$ cat config.mk
export PLATFORM = asap7
export DESIGN_NAME = ap_ctrl_hs_driver
export DESIGN_NICKNAME = d
export VERILOG_FILES = /design/src/rtl/ap_ctrl_pkg.sv /design/src/rtl/ap_ts_fifo.sv /design/src/rtl/ap_ctrl_hs_driver.sv
export SDC_FILE = /design/constraint.sdc
export NUM_CORES = 1
export LEC_CHECK = 0
export BUFFER_PORTS_ARGS = -buffer_cell BUFx2_ASAP7_75t_R
export CAP_MARGIN = 20
export CORE_MARGIN = 0.5
export CORE_UTILIZATION = 60
export CORNER = BC
export DETAILED_ROUTE_END_ITERATION = 12
export GPL_TIMING_DRIVEN = 0
export PLACE_DENSITY = 0.81
export REMOVE_ABC_BUFFERS = 1
export SLEW_MARGIN = 20
export SYNTH_ARGS = -nofsm -noshare
export SYNTH_HDL_FRONTEND = slang
export SYNTH_SLANG_ARGS = --single-unit
$ cat constraint.sdc
# times in ps, capacitances in fF
create_clock -name i_clock -period 620 [get_ports i_clock]
set_clock_uncertainty 15 [all_clocks]
set_input_delay 124 -clock i_clock [delete_from_list [all_inputs] [get_ports i_clock]]
set_output_delay 124 -clock i_clock [all_outputs]
set_load 2 [all_outputs]
$ cat src/rtl/ap_ctrl_pkg.sv
// Shared types, default parameters and the saturating-increment helper for the
// ap_ctrl_hs initiator.
package ap_ctrl_pkg;

  typedef enum logic [1:0] {
    IDLE   = 2'd0,
    RUN    = 2'd1,
    FINISH = 2'd2
  } state_t;

  localparam int NUM_W_DEF = 16;
  localparam int CNT_W_DEF = 32;
  localparam int DEPTH_DEF = 4;

  // Increments v but sticks at the all-ones value of a w-bit counter (w <= 64).
  function automatic logic [63:0] sat_inc(input logic [63:0] v, input int unsigned w);
    logic [63:0] top;
    top = (w >= 64) ? '1 : ((64'd1 << w) - 64'd1);
    return (v >= top) ? top : (v + 64'd1);
  endfunction

endpackage

$ cat src/rtl/ap_ts_fifo.sv
// Issue-timestamp FIFO: DEPTH x W, synchronous, with clear and same-cycle
// push+pop. Head entry is visible on o_data whenever o_empty is low.
module ap_ts_fifo #(
  parameter int DEPTH = 4,
  parameter int W     = 32
) (
  input  logic         i_clock,
  input  logic         i_reset,
  input  logic         i_clr,
  input  logic         i_push,
  input  logic [W-1:0] i_data,
  input  logic         i_pop,
  output logic [W-1:0] o_data,
  output logic         o_full,
  output logic         o_empty
);

  localparam int AW = (DEPTH > 1) ? $clog2(DEPTH) : 1;
  localparam int CW = $clog2(DEPTH + 1);

  logic [W-1:0]  r_mem [DEPTH];
  logic [AW-1:0] r_wr;
  logic [AW-1:0] r_rd;
  logic [CW-1:0] r_count;
  logic          w_push;
  logic          w_pop;

  assign o_full  = (r_count == CW'(DEPTH));
  assign o_empty = (r_count == '0);
  assign o_data  = r_mem[r_rd];

  // A push into a full FIFO is legal only when the head leaves in the same cycle.
  assign w_push = i_push && (!o_full || i_pop);
  assign w_pop  = i_pop && !o_empty;

  always_ff @(posedge i_clock or negedge i_reset) begin
    if (!i_reset) begin
      r_wr    <= '0;
      r_rd    <= '0;
      r_count <= '0;
    end else if (i_clr) begin
      r_wr    <= '0;
      r_rd    <= '0;
      r_count <= '0;
    end else begin
      if (w_push) r_wr <= (r_wr == AW'(DEPTH - 1)) ? '0 : (r_wr + AW'(1));
      if (w_pop)  r_rd <= (r_rd == AW'(DEPTH - 1)) ? '0 : (r_rd + AW'(1));
      case ({w_push, w_pop})
        2'b10:   r_count <= r_count + CW'(1);
        2'b01:   r_count <= r_count - CW'(1);
        default: r_count <= r_count;
      endcase
    end
  end

  always_ff @(posedge i_clock) begin
    if (w_push && !i_clr) r_mem[r_wr] <= i_data;
  end

endmodule

$ cat src/rtl/ap_ctrl_hs_driver.sv
// ap_ctrl_hs initiator: issues a programmed number of ap_start handshakes with up
// to DEPTH outstanding and records latency/run-time. AP_CTRL_CHAIN_EN enables ap_continue backpressure.
//   state  | meaning
//   IDLE   | waiting for cmd_start; statistics of the last run held
//   RUN    | issuing starts and collecting dones
//   FINISH | one-cycle run_done pulse, then back to IDLE
module ap_ctrl_hs_driver
  import ap_ctrl_pkg::*;
#(
  parameter int NUM_W = NUM_W_DEF,
  parameter int CNT_W = CNT_W_DEF,
  parameter int DEPTH = DEPTH_DEF
) (
  input  logic             i_clock,
  input  logic             i_reset,
  input  logic             i_cmd_start,
  input  logic [NUM_W-1:0] i_cmd_num,
  output logic             o_ap_start,
  input  logic             i_ap_ready,
  input  logic             i_ap_done,
  output logic             o_ap_continue,
  input  logic             i_cont_allow,
  output logic             o_busy,
  output logic             o_run_done,
  output logic [NUM_W-1:0] o_issued,
  output logic [NUM_W-1:0] o_completed,
  output logic [CNT_W-1:0] o_run_cycles,
  output logic [CNT_W-1:0] o_lat_min,
  output logic [CNT_W-1:0] o_lat_max,
  output logic             o_proto_err
);

  state_t           r_state;
  state_t           w_state_nxt;
  logic [NUM_W-1:0] r_num;
  logic [NUM_W-1:0] r_issued;
  logic [NUM_W-1:0] r_completed;
  logic [CNT_W-1:0] r_run_cycles;
  logic [CNT_W-1:0] r_lat_min;
  logic [CNT_W-1:0] r_lat_max;
  logic             r_proto_err;

  logic             w_ap_start;
  logic             w_ap_continue;
  logic             w_clear;
  logic             w_issue_acc;
  logic             w_done_acc;
  logic             w_bypass;
  logic             w_lat_vld;
  logic             w_last;
  logic             w_proto_set;
  logic [CNT_W-1:0] w_lat;
  logic [CNT_W-1:0] w_fifo_q;
  logic             w_fifo_full;
  logic             w_fifo_empty;
  logic             w_fifo_push;
  logic             w_fifo_pop;

`ifdef AP_CTRL_CHAIN_EN
  assign w_ap_continue = i_cont_allow && (r_state == RUN);
`else
  logic w_unused_cont;
  assign w_ap_continue = 1'b1;
  assign w_unused_cont = i_cont_allow;
`endif

  assign w_clear     = (r_state == IDLE) && i_cmd_start && (i_cmd_num != '0);
  assign w_issue_acc = w_ap_start && i_ap_ready;
  assign w_done_acc  = i_ap_done && w_ap_continue && (r_state == RUN);
  assign w_last      = w_done_acc && ((r_completed + NUM_W'(1)) == r_num);

  // Issue and completion in the same cycle with nothing queued: zero latency,
  // the timestamp never needs to enter the FIFO.
  assign w_bypass    = w_done_acc && w_issue_acc && w_fifo_empty;
  assign w_fifo_push = w_issue_acc && !w_bypass;
  assign w_fifo_pop  = w_done_acc && !w_fifo_empty;
  assign w_lat_vld   = w_done_acc && (!w_fifo_empty || w_issue_acc);
  assign w_lat       = w_bypass ? '0 : (r_run_cycles - w_fifo_q);

  assign w_proto_set = (i_ap_done && (r_state != RUN)) ||
                       (w_done_acc && w_fifo_empty && !w_issue_acc);

  ap_ts_fifo #(
    .DEPTH (DEPTH),
    .W     (CNT_W)
  ) u_ts_fifo (
    .i_clock (i_clock),
    .i_reset (i_reset),
    .i_clr   (w_clear),
    .i_push  (w_fifo_push),
    .i_data  (r_run_cycles),
    .i_pop   (w_fifo_pop),
    .o_data  (w_fifo_q),
    .o_full  (w_fifo_full),
    .o_empty (w_fifo_empty)
  );

  always_ff @(posedge i_clock or negedge i_reset) begin
    if (!i_reset) r_state <= IDLE;
    else          r_state <= w_state_nxt;
  end

  always_comb begin
    w_state_nxt = r_state;
    w_ap_start  = 1'b0;
    case (r_state)
      IDLE: begin
        if (i_cmd_start) w_state_nxt = (i_cmd_num != '0) ? RUN : FINISH;
      end
      RUN: begin
        w_ap_start = (r_issued < r_num) && !w_fifo_full;
        if (w_last) w_state_nxt = FINISH;
      end
      FINISH:  w_state_nxt = IDLE;
      default: w_state_nxt = IDLE;
    endcase
  end

  always_ff @(posedge i_clock or negedge i_reset) begin
    if (!i_reset) begin
      r_num        <= '0;
      r_issued     <= '0;
      r_completed  <= '0;
      r_run_cycles <= '0;
      r_lat_min    <= '1;
      r_lat_max    <= '0;
      r_proto_err  <= 1'b0;
    end else if (w_clear) begin
      r_num        <= i_cmd_num;
      r_issued     <= '0;
      r_completed  <= '0;
      r_run_cycles <= '0;
      r_lat_min    <= '1;
      r_lat_max    <= '0;
      r_proto_err  <= 1'b0;
    end else begin
      if (w_issue_acc) r_issued    <= r_issued + NUM_W'(1);
      if (w_done_acc)  r_completed <= r_completed + NUM_W'(1);
      if (w_lat_vld) begin
        if (w_lat < r_lat_min) r_lat_min <= w_lat;
        if (w_lat > r_lat_max) r_lat_max <= w_lat;
      end
      if (r_state == RUN) r_run_cycles <= CNT_W'(sat_inc(64'(r_run_cycles), CNT_W));
      if (w_proto_set) r_proto_err <= 1'b1;
    end
  end

  assign o_ap_start    = w_ap_start;
  assign o_ap_continue = w_ap_continue;
  assign o_busy        = (r_state != IDLE);
  assign o_run_done    = (r_state == FINISH);
  assign o_issued      = r_issued;
  assign o_completed   = r_completed;
  assign o_run_cycles  = r_run_cycles;
  assign o_lat_min     = r_lat_min;
  assign o_lat_max     = r_lat_max;
  assign o_proto_err   = r_proto_err;

endmodule

==> results of run 1 <==
[critical path: stages, from the launching register on]
cell	delay [ps]
DFFASRHQNx1	52
BUFx10	24
BUFx10	24
NAND2x1	7
OA211x2	29
OR2x2	20
FAx1	15
BUFx3	21
NOR2x1	11
AO221x1	26
AO31x2	18
OR3x1	30
AO21x1	31
OA211x2	28
AO21x1	28
XNOR2x2	23
OR4x1	35
OR3x1	23
OR5x1	39
AO31x2	24
NAND2x2	13
BUFx6f	18
OA21x2	20
[worst min-delay path by stage]
stage | from | end | slack, ps
CTS | o_proto_err$_DFFE_PN0P_ | o_proto_err$_DFFE_PN0P_ | 26
finish | o_proto_err$_DFFE_PN0P_ | o_proto_err$_DFFE_PN0P_ | 26
global route | o_proto_err$_DFFE_PN0P_ | o_proto_err$_DFFE_PN0P_ | 28
detailed placement | o_proto_err$_DFFE_PN0P_ | o_proto_err$_DFFE_PN0P_ | 26
global placement | o_proto_err$_DFFE_PN0P_ | o_proto_err$_DFFE_PN0P_ | 25
floorplan | o_proto_err$_DFFE_PN0P_ | o_proto_err$_DFFE_PN0P_ | 23
[layout by cell type (no fill, tap or decap), types with 88 or more instances in the layout]
cell type / n
OA21x2: 237
AO21x1: 232
INVx1: 227
NAND2x1: 198
TIEHIx1: 155
DFFASRHQNx1: 154
BUFx2: 152
OR3x1: 149
DFFHQNx1: 128
AND3x1: 108
OA211x2: 102
NOR2x1: 88
[metrics by stage]
step                      cell area, um^2  utilization  TNS [ps]
final                                 334        0.660         0
after global placement                317        0.627    -26012
after global routing                  334        0.660         0
after detailed placement              321        0.635    -17104
after floorplan                       301            -    -13912
after CTS                             332        0.656         0
[metal layers]
metal / up-vias / track usage
M3: 2088 / 0.313
M5: 0 / 0.0236
M1: 8954 / -
M7: - / 0
M2: 13541 / 0.385
M4: 206 / 0.0341
M6: 0 / 0
[Yosys cell counts, drive strengths merged (5+ instances only)]
cell	instances
AND4	42
OR4	54
XNOR2	75
INV	230
AOI21	29
AND2	75
AO22	18
OR5	15
DFFHQN	128
AOI22	8
NOR2	88
OA21	237
AO221	12
AND3	112
BUF	157
MAJ	18
AO21	239
XOR2	9
OR2	73
OA221	5
NAND2	203
NOR3	28
AO32	17
OA31	13
AO31	9
AO211	20
AND5	16
AOI211	15
OA211	100
OA22	7
NAND3	9
OR3	152
DFFASRHQN	154
OAI21	63
[power by group through the flow]
stage / registers (mW) / logic, mW / clock network, mW
2_1_floorplan: 1.35 / 3.45 / 0
3_3_place_gp: 1.40 / 3.91 / 0
3_5_place_dp: 1.34 / 4.00 / 0
4_1_cts: 1.30 / 4.13 / 0.573
5_1_grt: 1.32 / 4.33 / 0.592
6_report: 1.31 / 4.21 / 0.572
[repair_timing]
action	CTS	global route
resized for setup	8	12
setup buffers	21	4
cloned	4	2
pin swaps	7	4
setup endpoints to repair	64	63
[state kept, by name (all words and copies together) (netlist names)]
register / cells
r_state: 2
o_proto_err: 1
u_ts_fifo.r_wr: 2
u_ts_fifo.r_mem: 128
u_ts_fifo.r_rd: 2
o_lat_min: 32
o_run_cycles: 32
u_ts_fifo.r_count: 3
o_completed: 16
o_lat_max: 32
o_issued: 16
r_num: 16
[cell type report]
| cell class | instances | share of cell area |
|---|---|---|
| tie | 155 | 0.0203 |
| timing repair buffer | 197 | 0.0567 |
| clock inverter | 3 | 0.00157 |
| clock buffer | 26 | 0.0207 |
| sequential | 282 | 0.286 |
| multi-input combinational | 1782 | 0.569 |
| inverter | 230 | 0.0305 |
| tap | 166 | 0.0145 |
[cells by family after synthesis]
| logic type | Yosys count | share of synthesized area |
|---|---|---|
| XOR/XNOR | 84 | 0.0438 |
| other | 1 | 0.000142 |
| AO/OA/AOI/OAI | 806 | 0.298 |
| buffers and inverters | 387 | 0.0750 |
| AND/OR/NAND/NOR | 867 | 0.263 |
| flip-flops | 282 | 0.311 |
| adder cells (fa/ha/maj) | 19 | 0.00835 |
==> impl_metrics.ini, run 1 <==
[status]
status = completed

[worst_setup_path]
r2r_cells = 22
worstPathRequired_ps = 655
cp-startpoint = u_ts_fifo.r_rd[0]$_DFFE_PN0P_
r2r-end = o_lat_min[25]$_DFFE_PN1P_
cp-end-kind = register
r2r_slack_ps = 7
crit_type = register to register
critPathArrivalTime_ps = 648
rr_startpoint = u_ts_fifo.r_rd[0]$_DFFE_PN0P_
endpoint = o_lat_min[25]$_DFFE_PN1P_
startpoint_type = register
cp_max_fo = 18

[floorplan]
rows = 83
coreArea_um2 = 506
initial_core_util = 0.608
fp.dieH_um = 23.6
dieArea_um2 = 559
die_x_um = 23.6
num_io_pins = 155

[layout]
drive_gt1_frac = 0.338
fillerInstances = 2602
n_antenna_cell = 0
seq_area_um2 = 95.7
fin_cells = 2841
area_delta_synth_final_pct = 8.68
nets = 2688
multi_input_area_um2 = 190

[clock_network]
cts_made_buffers = 17
root_buffer = BUFx8
cts.clk_slew.worst_paths_ps = 14
clock_sinks = 282
cts_tree = built
clk_path_buf_depth = 3
clk_latency_ps = 68
ctsHtreeMaxLevel = 1
ctsHoldBuffers = 0

[sta]
fin_hold_ws_ps = 26.0
worstMarginPinSlew_ps = 189
slew_viol_final = 0
setup_viol = 0
grt_setup_unrepaired = false
timing.fmax_mhz = 1630
hold_viol_final = 0
fin_crit_ps = 613
setup_ws_ps = 7.00
slew_headroom = 0.409
fin_crit_sh = 0.989

[route]
drtPass1Iterations = 4
vias_per_cell = 8.73
route.m4.wl_um = 1080
topRoutingLayerUsed = M5
drt-m2-wl_um = 2600
wl_m3_um = 3680
postRouteWirelength_um = 7540
vias = 24789
drc = 0
drtIter0Drc = 618
postRouteAntennaNets = 0
post_drt_wl_per_cell_um = 2.65

[power_and_ir_drop]
intPower_mw = 3.42
switching_share = 0.438
finalPower_mw = 6.09
clockPowerShare = 0.094
power.density_nw_per_um2 = 18200
total_leakage_power_nw = 204
peakVddDrop_v = 0.00525
seq_power_share = 0.214
p_comb_frac = 0.692
p_switching_mw = 2.67

[logic_synthesis]
async_flop_share = 0.546
ys_top_cells_by_area = DFFASRHQNx1, DFFHQNx1, OA21x2
synth.avg_cell_area_um2 = 0.126
ys.warnings.count = 1
ys_seq_area_frac = 0.311
synth_cell_type_count = 50
synth_top_area_cell = DFFASRHQNx1
ys_seq_elements = 282
synth.top_cell.area_share = 0.190
synth_ff_type = DFFASRHQNx1
syn_inst = 2446
netlist_area_um2 = 307

[placement]
dpl.hpwl_um = 5300
gp_congestion = 0.611
io_buffers = 152
pre_cts_ws_ps = -305
placed_cells = 2777

[global_routing]
overflow = 0
grt_use_total = 0.155
grt_max_degree = 65
grt_pass1_vias = 21398
grt_first_pass_wirelength_um = 11300

[worst_hold_path]
hold_class = register to register
worst_hold_path.num_cells = 1

[job]
drv_cap = 0
Note: power is estimated with default switching activity, not from simulation.
==> run 2, diff against run 1 <==
--- a/config.mk
+++ b/config.mk
@@ -12,7 +12,7 @@
 export CORNER = BC
 export DETAILED_ROUTE_END_ITERATION = 12
 export GPL_TIMING_DRIVEN = 0
-export PLACE_DENSITY = 0.81
+export PLACE_DENSITY_LB_ADDON = 0.12
 export REMOVE_ABC_BUFFERS = 1
 export SLEW_MARGIN = 20
 export SYNTH_ARGS = -nofsm -noshare
==> run 2 against run 1 <==
  * Worst setup slack improved by 1.1 ps
  * Clock power fell by 9.4%
  * Sequential share of layout area fell by 0.13 points
  * Global-route usage rose by 0.25 points
  * Combinational power rose by 2%
  * Routed wire length rose by 1.8%
  * Critical path type unchanged
  * Critical path depth fell by 1
  * First-iteration DRC count rose by 6.6%
==> impl_metrics.ini, run 2 (synthesized netlist as in run 1, its figures left out) <==
[global_routing]
grt_pass1_vias = 21020
use_m2 = 0.405
grt_use_total = 0.158
busiest_layer = M2
overflow = 0
grt_max_degree = 65
grt_first_pass_wirelength_um = 11400
grt_use_m3 = 0.312
m4_usage = 0.0342

[sta]
setup_viol = 0
fin_crit_ps = 612
hold_viol_final = 0
fin_tns_setup_ps = 0
fin_crit_sh = 0.987
slew_headroom = 0.238
fin_hold_ws_ps = 27.1
worstMarginPinSlew_ps = 244
slew_viol_final = 0
grt_setup_unrepaired = false
timing.fmax_mhz = 1630
setup_ws_ps = 8.12

[clock_network]
ctsHtreeMaxLevel = 1
clk_latency_ps = 70
ctsHoldBuffers = 0
clock_sinks = 282
cts_tree = built
root_buffer = BUFx8
cts_made_buffers = 17
cts.clk_slew.worst_paths_ps = 14
clk_path_buf_depth = 3

[power_and_ir_drop]
finalPower_mw = 6.10
clockPowerShare = 0.085
p_switching_mw = 2.68
seq_power_share = 0.214
switching_share = 0.440
p_comb_frac = 0.701
intPower_mw = 3.42
total_leakage_power_nw = 206
power.density_nw_per_um2 = 18200
peakVddDrop_v = 0.00561

[worst_setup_path]
cp-end-kind = register
startpoint_type = register
critPathArrivalTime_ps = 649
worstPathRequired_ps = 657
r2r-end = o_lat_min[25]$_DFFE_PN1P_
rr_startpoint = u_ts_fifo.r_rd[0]$_DFFE_PN0P_
crit_type = register to register
cp-startpoint = u_ts_fifo.r_rd[0]$_DFFE_PN0P_
r2r_cells = 21
r2r_slack_ps = 8
cp_max_fo = 17

[layout]
nets = 2716
n_antenna_cell = 0
fillerInstances = 2760
layout_commonest_cell = OA21x2
largest_register_ffs = 128
regMostFlops = u_ts_fifo.r_mem
fin_cells = 2869
area_delta_synth_final_pct = 9.17
layout_common_cells = OA21x2, AO21x1, INVx1
drive_gt1_frac = 0.349

[floorplan]
fp.dieH_um = 23.6
die_x_um = 23.6
coreArea_um2 = 506
dieArea_um2 = 559
rows = 83
num_io_pins = 155
initial_core_util = 0.608

[placement]
pre_cts_ws_ps = -316
placed_cells = 2778
dpl.hpwl_um = 5410
gp_congestion = 0.595
io_buffers = 152

[route]
post_drt_wl_per_cell_um = 2.67
drtPass1Iterations = 4
vias = 24884
vias_per_cell = 8.67
postRouteAntennaNets = 0
postRouteWirelength_um = 7670
drtIter0Drc = 659
drc = 0

[job]
drv_cap = 0

[status]
status = completed

[worst_hold_path]
hold_class = register to register
hold_end = o_proto_err$_DFFE_PN0P_
worst_hold_path.num_cells = 1
hold_start = o_proto_err$_DFFE_PN0P_
run 2: worst max path at each step:
| stage | endpoint | depth (start not counted) |
|---|---|---|
| 2_1_floorplan | o_lat_max[10]$_DFFE_PN0P_ | 17 |
| 5_1_grt | o_lat_max[28]$_DFFE_PN0P_ | 22 |
| 3_3_place_gp | o_lat_max[28]$_DFFE_PN0P_ | 15 |
| 6_report | o_lat_min[25]$_DFFE_PN1P_ | 21 |
| 3_5_place_dp | o_lat_max[31]$_DFFE_PN0P_ | 18 |
| 4_1_cts | o_lat_min[31]$_DFFE_PN1P_ | 21 |
run 2: layout make-up:
class,instances,area [um^2],share of cell area
Tie cell,155,6.78,0.0202
Multi-Input combinational cell,1782,191,0.568
Tap cell,166,4.84,0.0144
Clock buffer,20,5.45,0.0162
Timing Repair Buffer,225,21.0,0.0626
Sequential cell,282,95.7,0.285
Clock inverter,9,1.04,0.00308
Inverter,230,10.2,0.0304
run 2: through the flow:
step	cell area, um^2	util
2_1_floorplan	301	-
3_3_place_gp	317	0.627
3_5_place_dp	321	0.635
4_1_cts	332	0.656
5_1_grt	336	0.663
6_report	336	0.663
run 2: worst max-delay path: stages, from the launching register on:
cell and delay, ps:
DFFASRHQNx1 51, BUFx3 17, BUFx3 17, BUFx10 19, BUFx10 25, BUFx6f 20
NAND2x1 7, OA211x2 31, OA21x2 25, OR2x2 31, OR4x1 45, OAI21x1 22
AOI221x1 20, OA211x2 35, AO21x2 26, AO22x2 25, OR3x2 30, OR3x1 29
AO31x2 24, NAND2x2 14, BUFx6f 17, OA21x2 19
run 2: per-layer routing:
metal / routed length [um] / share of wire
M5: 137 / 0.018
M3: 3650 / 0.48
M7: 0 / 0
M2: 2830 / 0.37
M6: 0 / 0
M4: 1060 / 0.14
run 2: timing repair:
action / 4_1_cts / 5_1_grt
setup buffers: 27 / 28
pin swaps: 10 / 24
resized for setup: 16 / 18
setup endpoints to repair: 64 / 64
gates cloned: 4 / 2
run 2: power by group through the flow:
stage	clock, mW	sequential [mW]	combinational (mW)
6_report	0.518	1.31	4.28
5_1_grt	0.539	1.32	4.41
4_1_cts	0.519	1.30	4.15
3_5_place_dp	0	1.34	4.01
3_3_place_gp	0	1.40	3.93
2_1_floorplan	0	1.35	3.45
==> run 3, diff against run 2 <==
--- a/config.mk
+++ b/config.mk
@@ -13,7 +13,6 @@
 export DETAILED_ROUTE_END_ITERATION = 12
 export GPL_TIMING_DRIVEN = 0
 export PLACE_DENSITY_LB_ADDON = 0.12
-export REMOVE_ABC_BUFFERS = 1
 export SLEW_MARGIN = 20
 export SYNTH_ARGS = -nofsm -noshare
 export SYNTH_HDL_FRONTEND = slang
==> run 3 against run 2 <==
  * Clock power increased by 5.4%
  * Maximum frequency hardly changed
  * Critical path depth up 2
  * Worst setup slack lost 0.45 ps
  * Critical endpoint is now o_lat_max[20]$_DFFE_PN0P_
  * Largest power group unchanged
==> impl_metrics.ini, run 3 (synthesized netlist as in run 1, its figures left out) <==
[worst_setup_path]
r2r-end = o_lat_max[20]$_DFFE_PN0P_
critPathArrivalTime_ps = 647
startpoint_type = register
rr_startpoint = u_ts_fifo.r_rd[0]$_DFFE_PN0P_
r2r_cells = 23
r2r_slack_ps = 8
crit_type = register to register
cp_max_fo = 10
worstPathRequired_ps = 655
cp-end-kind = register

[clock_network]
cts_made_buffers = 17
cts_tree = built
clk_latency_ps = 71
cts.clk_slew.worst_paths_ps = 15
clk_path_buf_depth = 3
root_buffer = BUFx8
clock_sinks = 282
ctsHtreeMaxLevel = 1
ctsHoldBuffers = 0

[placement]
gp_congestion = 0.628
pre_cts_ws_ps = -11.6
io_buffers = 152
dpl.hpwl_um = 6600

[sta]
worstMarginPinSlew_ps = 141
fin_hold_ws_ps = 25.0
slew_viol_final = 0
fin_crit_sh = 0.988
setup_viol = 0
slew_headroom = 0.560
grt_setup_unrepaired = false
hold_viol_final = 0
fin_tns_setup_ps = 0
timing.fmax_mhz = 1630
setup_ws_ps = 7.67
fin_crit_ps = 612

[global_routing]
grt_first_pass_wirelength_um = 12300
overflow = 0
grt_max_degree = 64
grt_pass1_vias = 21917
grt_use_total = 0.174

[route]
drc = 0
drt-m2-wl_um = 2880
postRouteWirelength_um = 8300
vias = 25475
drtPass1Iterations = 4
postRouteAntennaNets = 0
vias_per_cell = 8.62
post_drt_wl_per_cell_um = 2.81
drtIter0Drc = 672
route.m4.wl_um = 1120
wl_m3_um = 4080

[power_and_ir_drop]
total_leakage_power_nw = 206
peakVddDrop_v = 0.00499
power.density_nw_per_um2 = 18100

[floorplan]
num_io_pins = 155
rows = 83
dieArea_um2 = 559
coreArea_um2 = 506
fp.dieH_um = 23.6
initial_core_util = 0.608
die_x_um = 23.6

[layout]
layout_commonest_cell = BUFx2
utilization = 0.669
area_delta_synth_final_pct = 10.1
largest_register_ffs = 128
layout_common_cells = BUFx2, OA21x2, AO21x1
regMostFlops = u_ts_fifo.r_mem
n_antenna_cell = 0
drive_gt1_frac = 0.362
nets = 2801

[worst_hold_path]
hold_class = register to register
hold_end = o_proto_err$_DFFE_PN0P_
worst_hold_path.num_cells = 1
hold_start = o_proto_err$_DFFE_PN0P_

[status]
status = completed

[job]
drv_cap = 0
## run 3: changes by cell type in the layout (fill, tap and decap cells not counted), moves of 4 or more
cell,previous run,this run
AO21x1,230,234
AO21x2,10,5
BUFx10,9,0
AND3x1,106,110
NAND2x1,197,201
BUFx2,151,284
BUFx6f,14,8
NAND2x2,7,2
BUFx3,43,19
## run 3: timing repair
item                                    in CTS  in global routing
pin swaps                                    1                  1
resized for setup                            1                  9
endpoints found under the setup margin      50                 50
setup buffers                                2                  3
## run 3: cell type report
| class | count | area (um^2) |
|---|---|---|
| Clock inverter | 7 | 0.991 |
| Fill cell | 2860 | 168 |
| Multi-Input combinational cell | 1776 | 189 |
| Clock buffer | 22 | 5.95 |
| Tie cell | 155 | 6.78 |
| Inverter | 230 | 10.1 |
| Sequential cell | 282 | 95.7 |
| Timing Repair Buffer | 159 | 12.2 |
| Tap cell | 166 | 4.84 |
| Buffer | 157 | 13.0 |
## run 3: power by group
group | switching [mW] | internal [mW]
clock network | 0.267 | 0.279
logic | 2.23 | 2.04
registers | 0.224 | 1.07
## run 3: how the worst max path moves through the flow
stage	startpoint	to	slack, ps	depth (start not counted)
CTS	u_ts_fifo.r_rd[1]$_DFFE_PN0P_	o_lat_min[19]$_DFFE_PN1P_	1	21
finish	u_ts_fifo.r_rd[0]$_DFFE_PN0P_	o_lat_max[20]$_DFFE_PN0P_	8	23
global placement	u_ts_fifo.r_rd[1]$_DFFE_PN0P_	o_lat_min[20]$_DFFE_PN1P_	-4	20
global route	u_ts_fifo.r_rd[0]$_DFFE_PN0P_	o_lat_min[19]$_DFFE_PN1P_	3	23
detailed placement	u_ts_fifo.r_rd[1]$_DFFE_PN0P_	o_lat_min[19]$_DFFE_PN1P_	-12	20
floorplan	u_ts_fifo.r_rd[0]$_DFFE_PN0P_	o_lat_min[20]$_DFFE_PN1P_	59	22
## run 3: through the flow
step / area [um^2] / std cells / total power [mW]
6_report: 338 / 2954 / 6.12
3_5_place_dp: 331 / 2920 / 5.50
2_1_floorplan: 314 / 2600 / 4.90
3_3_place_gp: 330 / 2918 / 5.45
5_1_grt: 338 / 2954 / 6.27
4_1_cts: 338 / 2951 / 6.05
## run 3: critical path, cell delays in order (launching register included)
cell and delay [ps]:
DFFASRHQNx1 43, BUFx6f 17, BUFx12f 18, BUFx12f 15, NAND2x1 7, OA211x2 30, OA21x2 22, FAx1 17
BUFx3 21, NOR2x1 11, AO221x1 26, AO31x2 18, OA21x2 25, OR3x1 31, AO221x2 34, NAND2x2 20
XNOR2x2 27, AND5x1 22, OA211x2 31, OR5x1 32, AO31x2 22, NAND2x1 20, BUFx3 24, AO21x1 16
## run 3: per-layer routing
| metal | track usage | share of wire |
|---|---|---|
| M2 | 0.427 | 0.35 |
| M3 | 0.363 | 0.49 |
| M4 | 0.0303 | 0.14 |
| M5 | 0.0269 | 0.026 |
| M6 | 0 | 0.00024 |
| M7 | 0 | 0 |
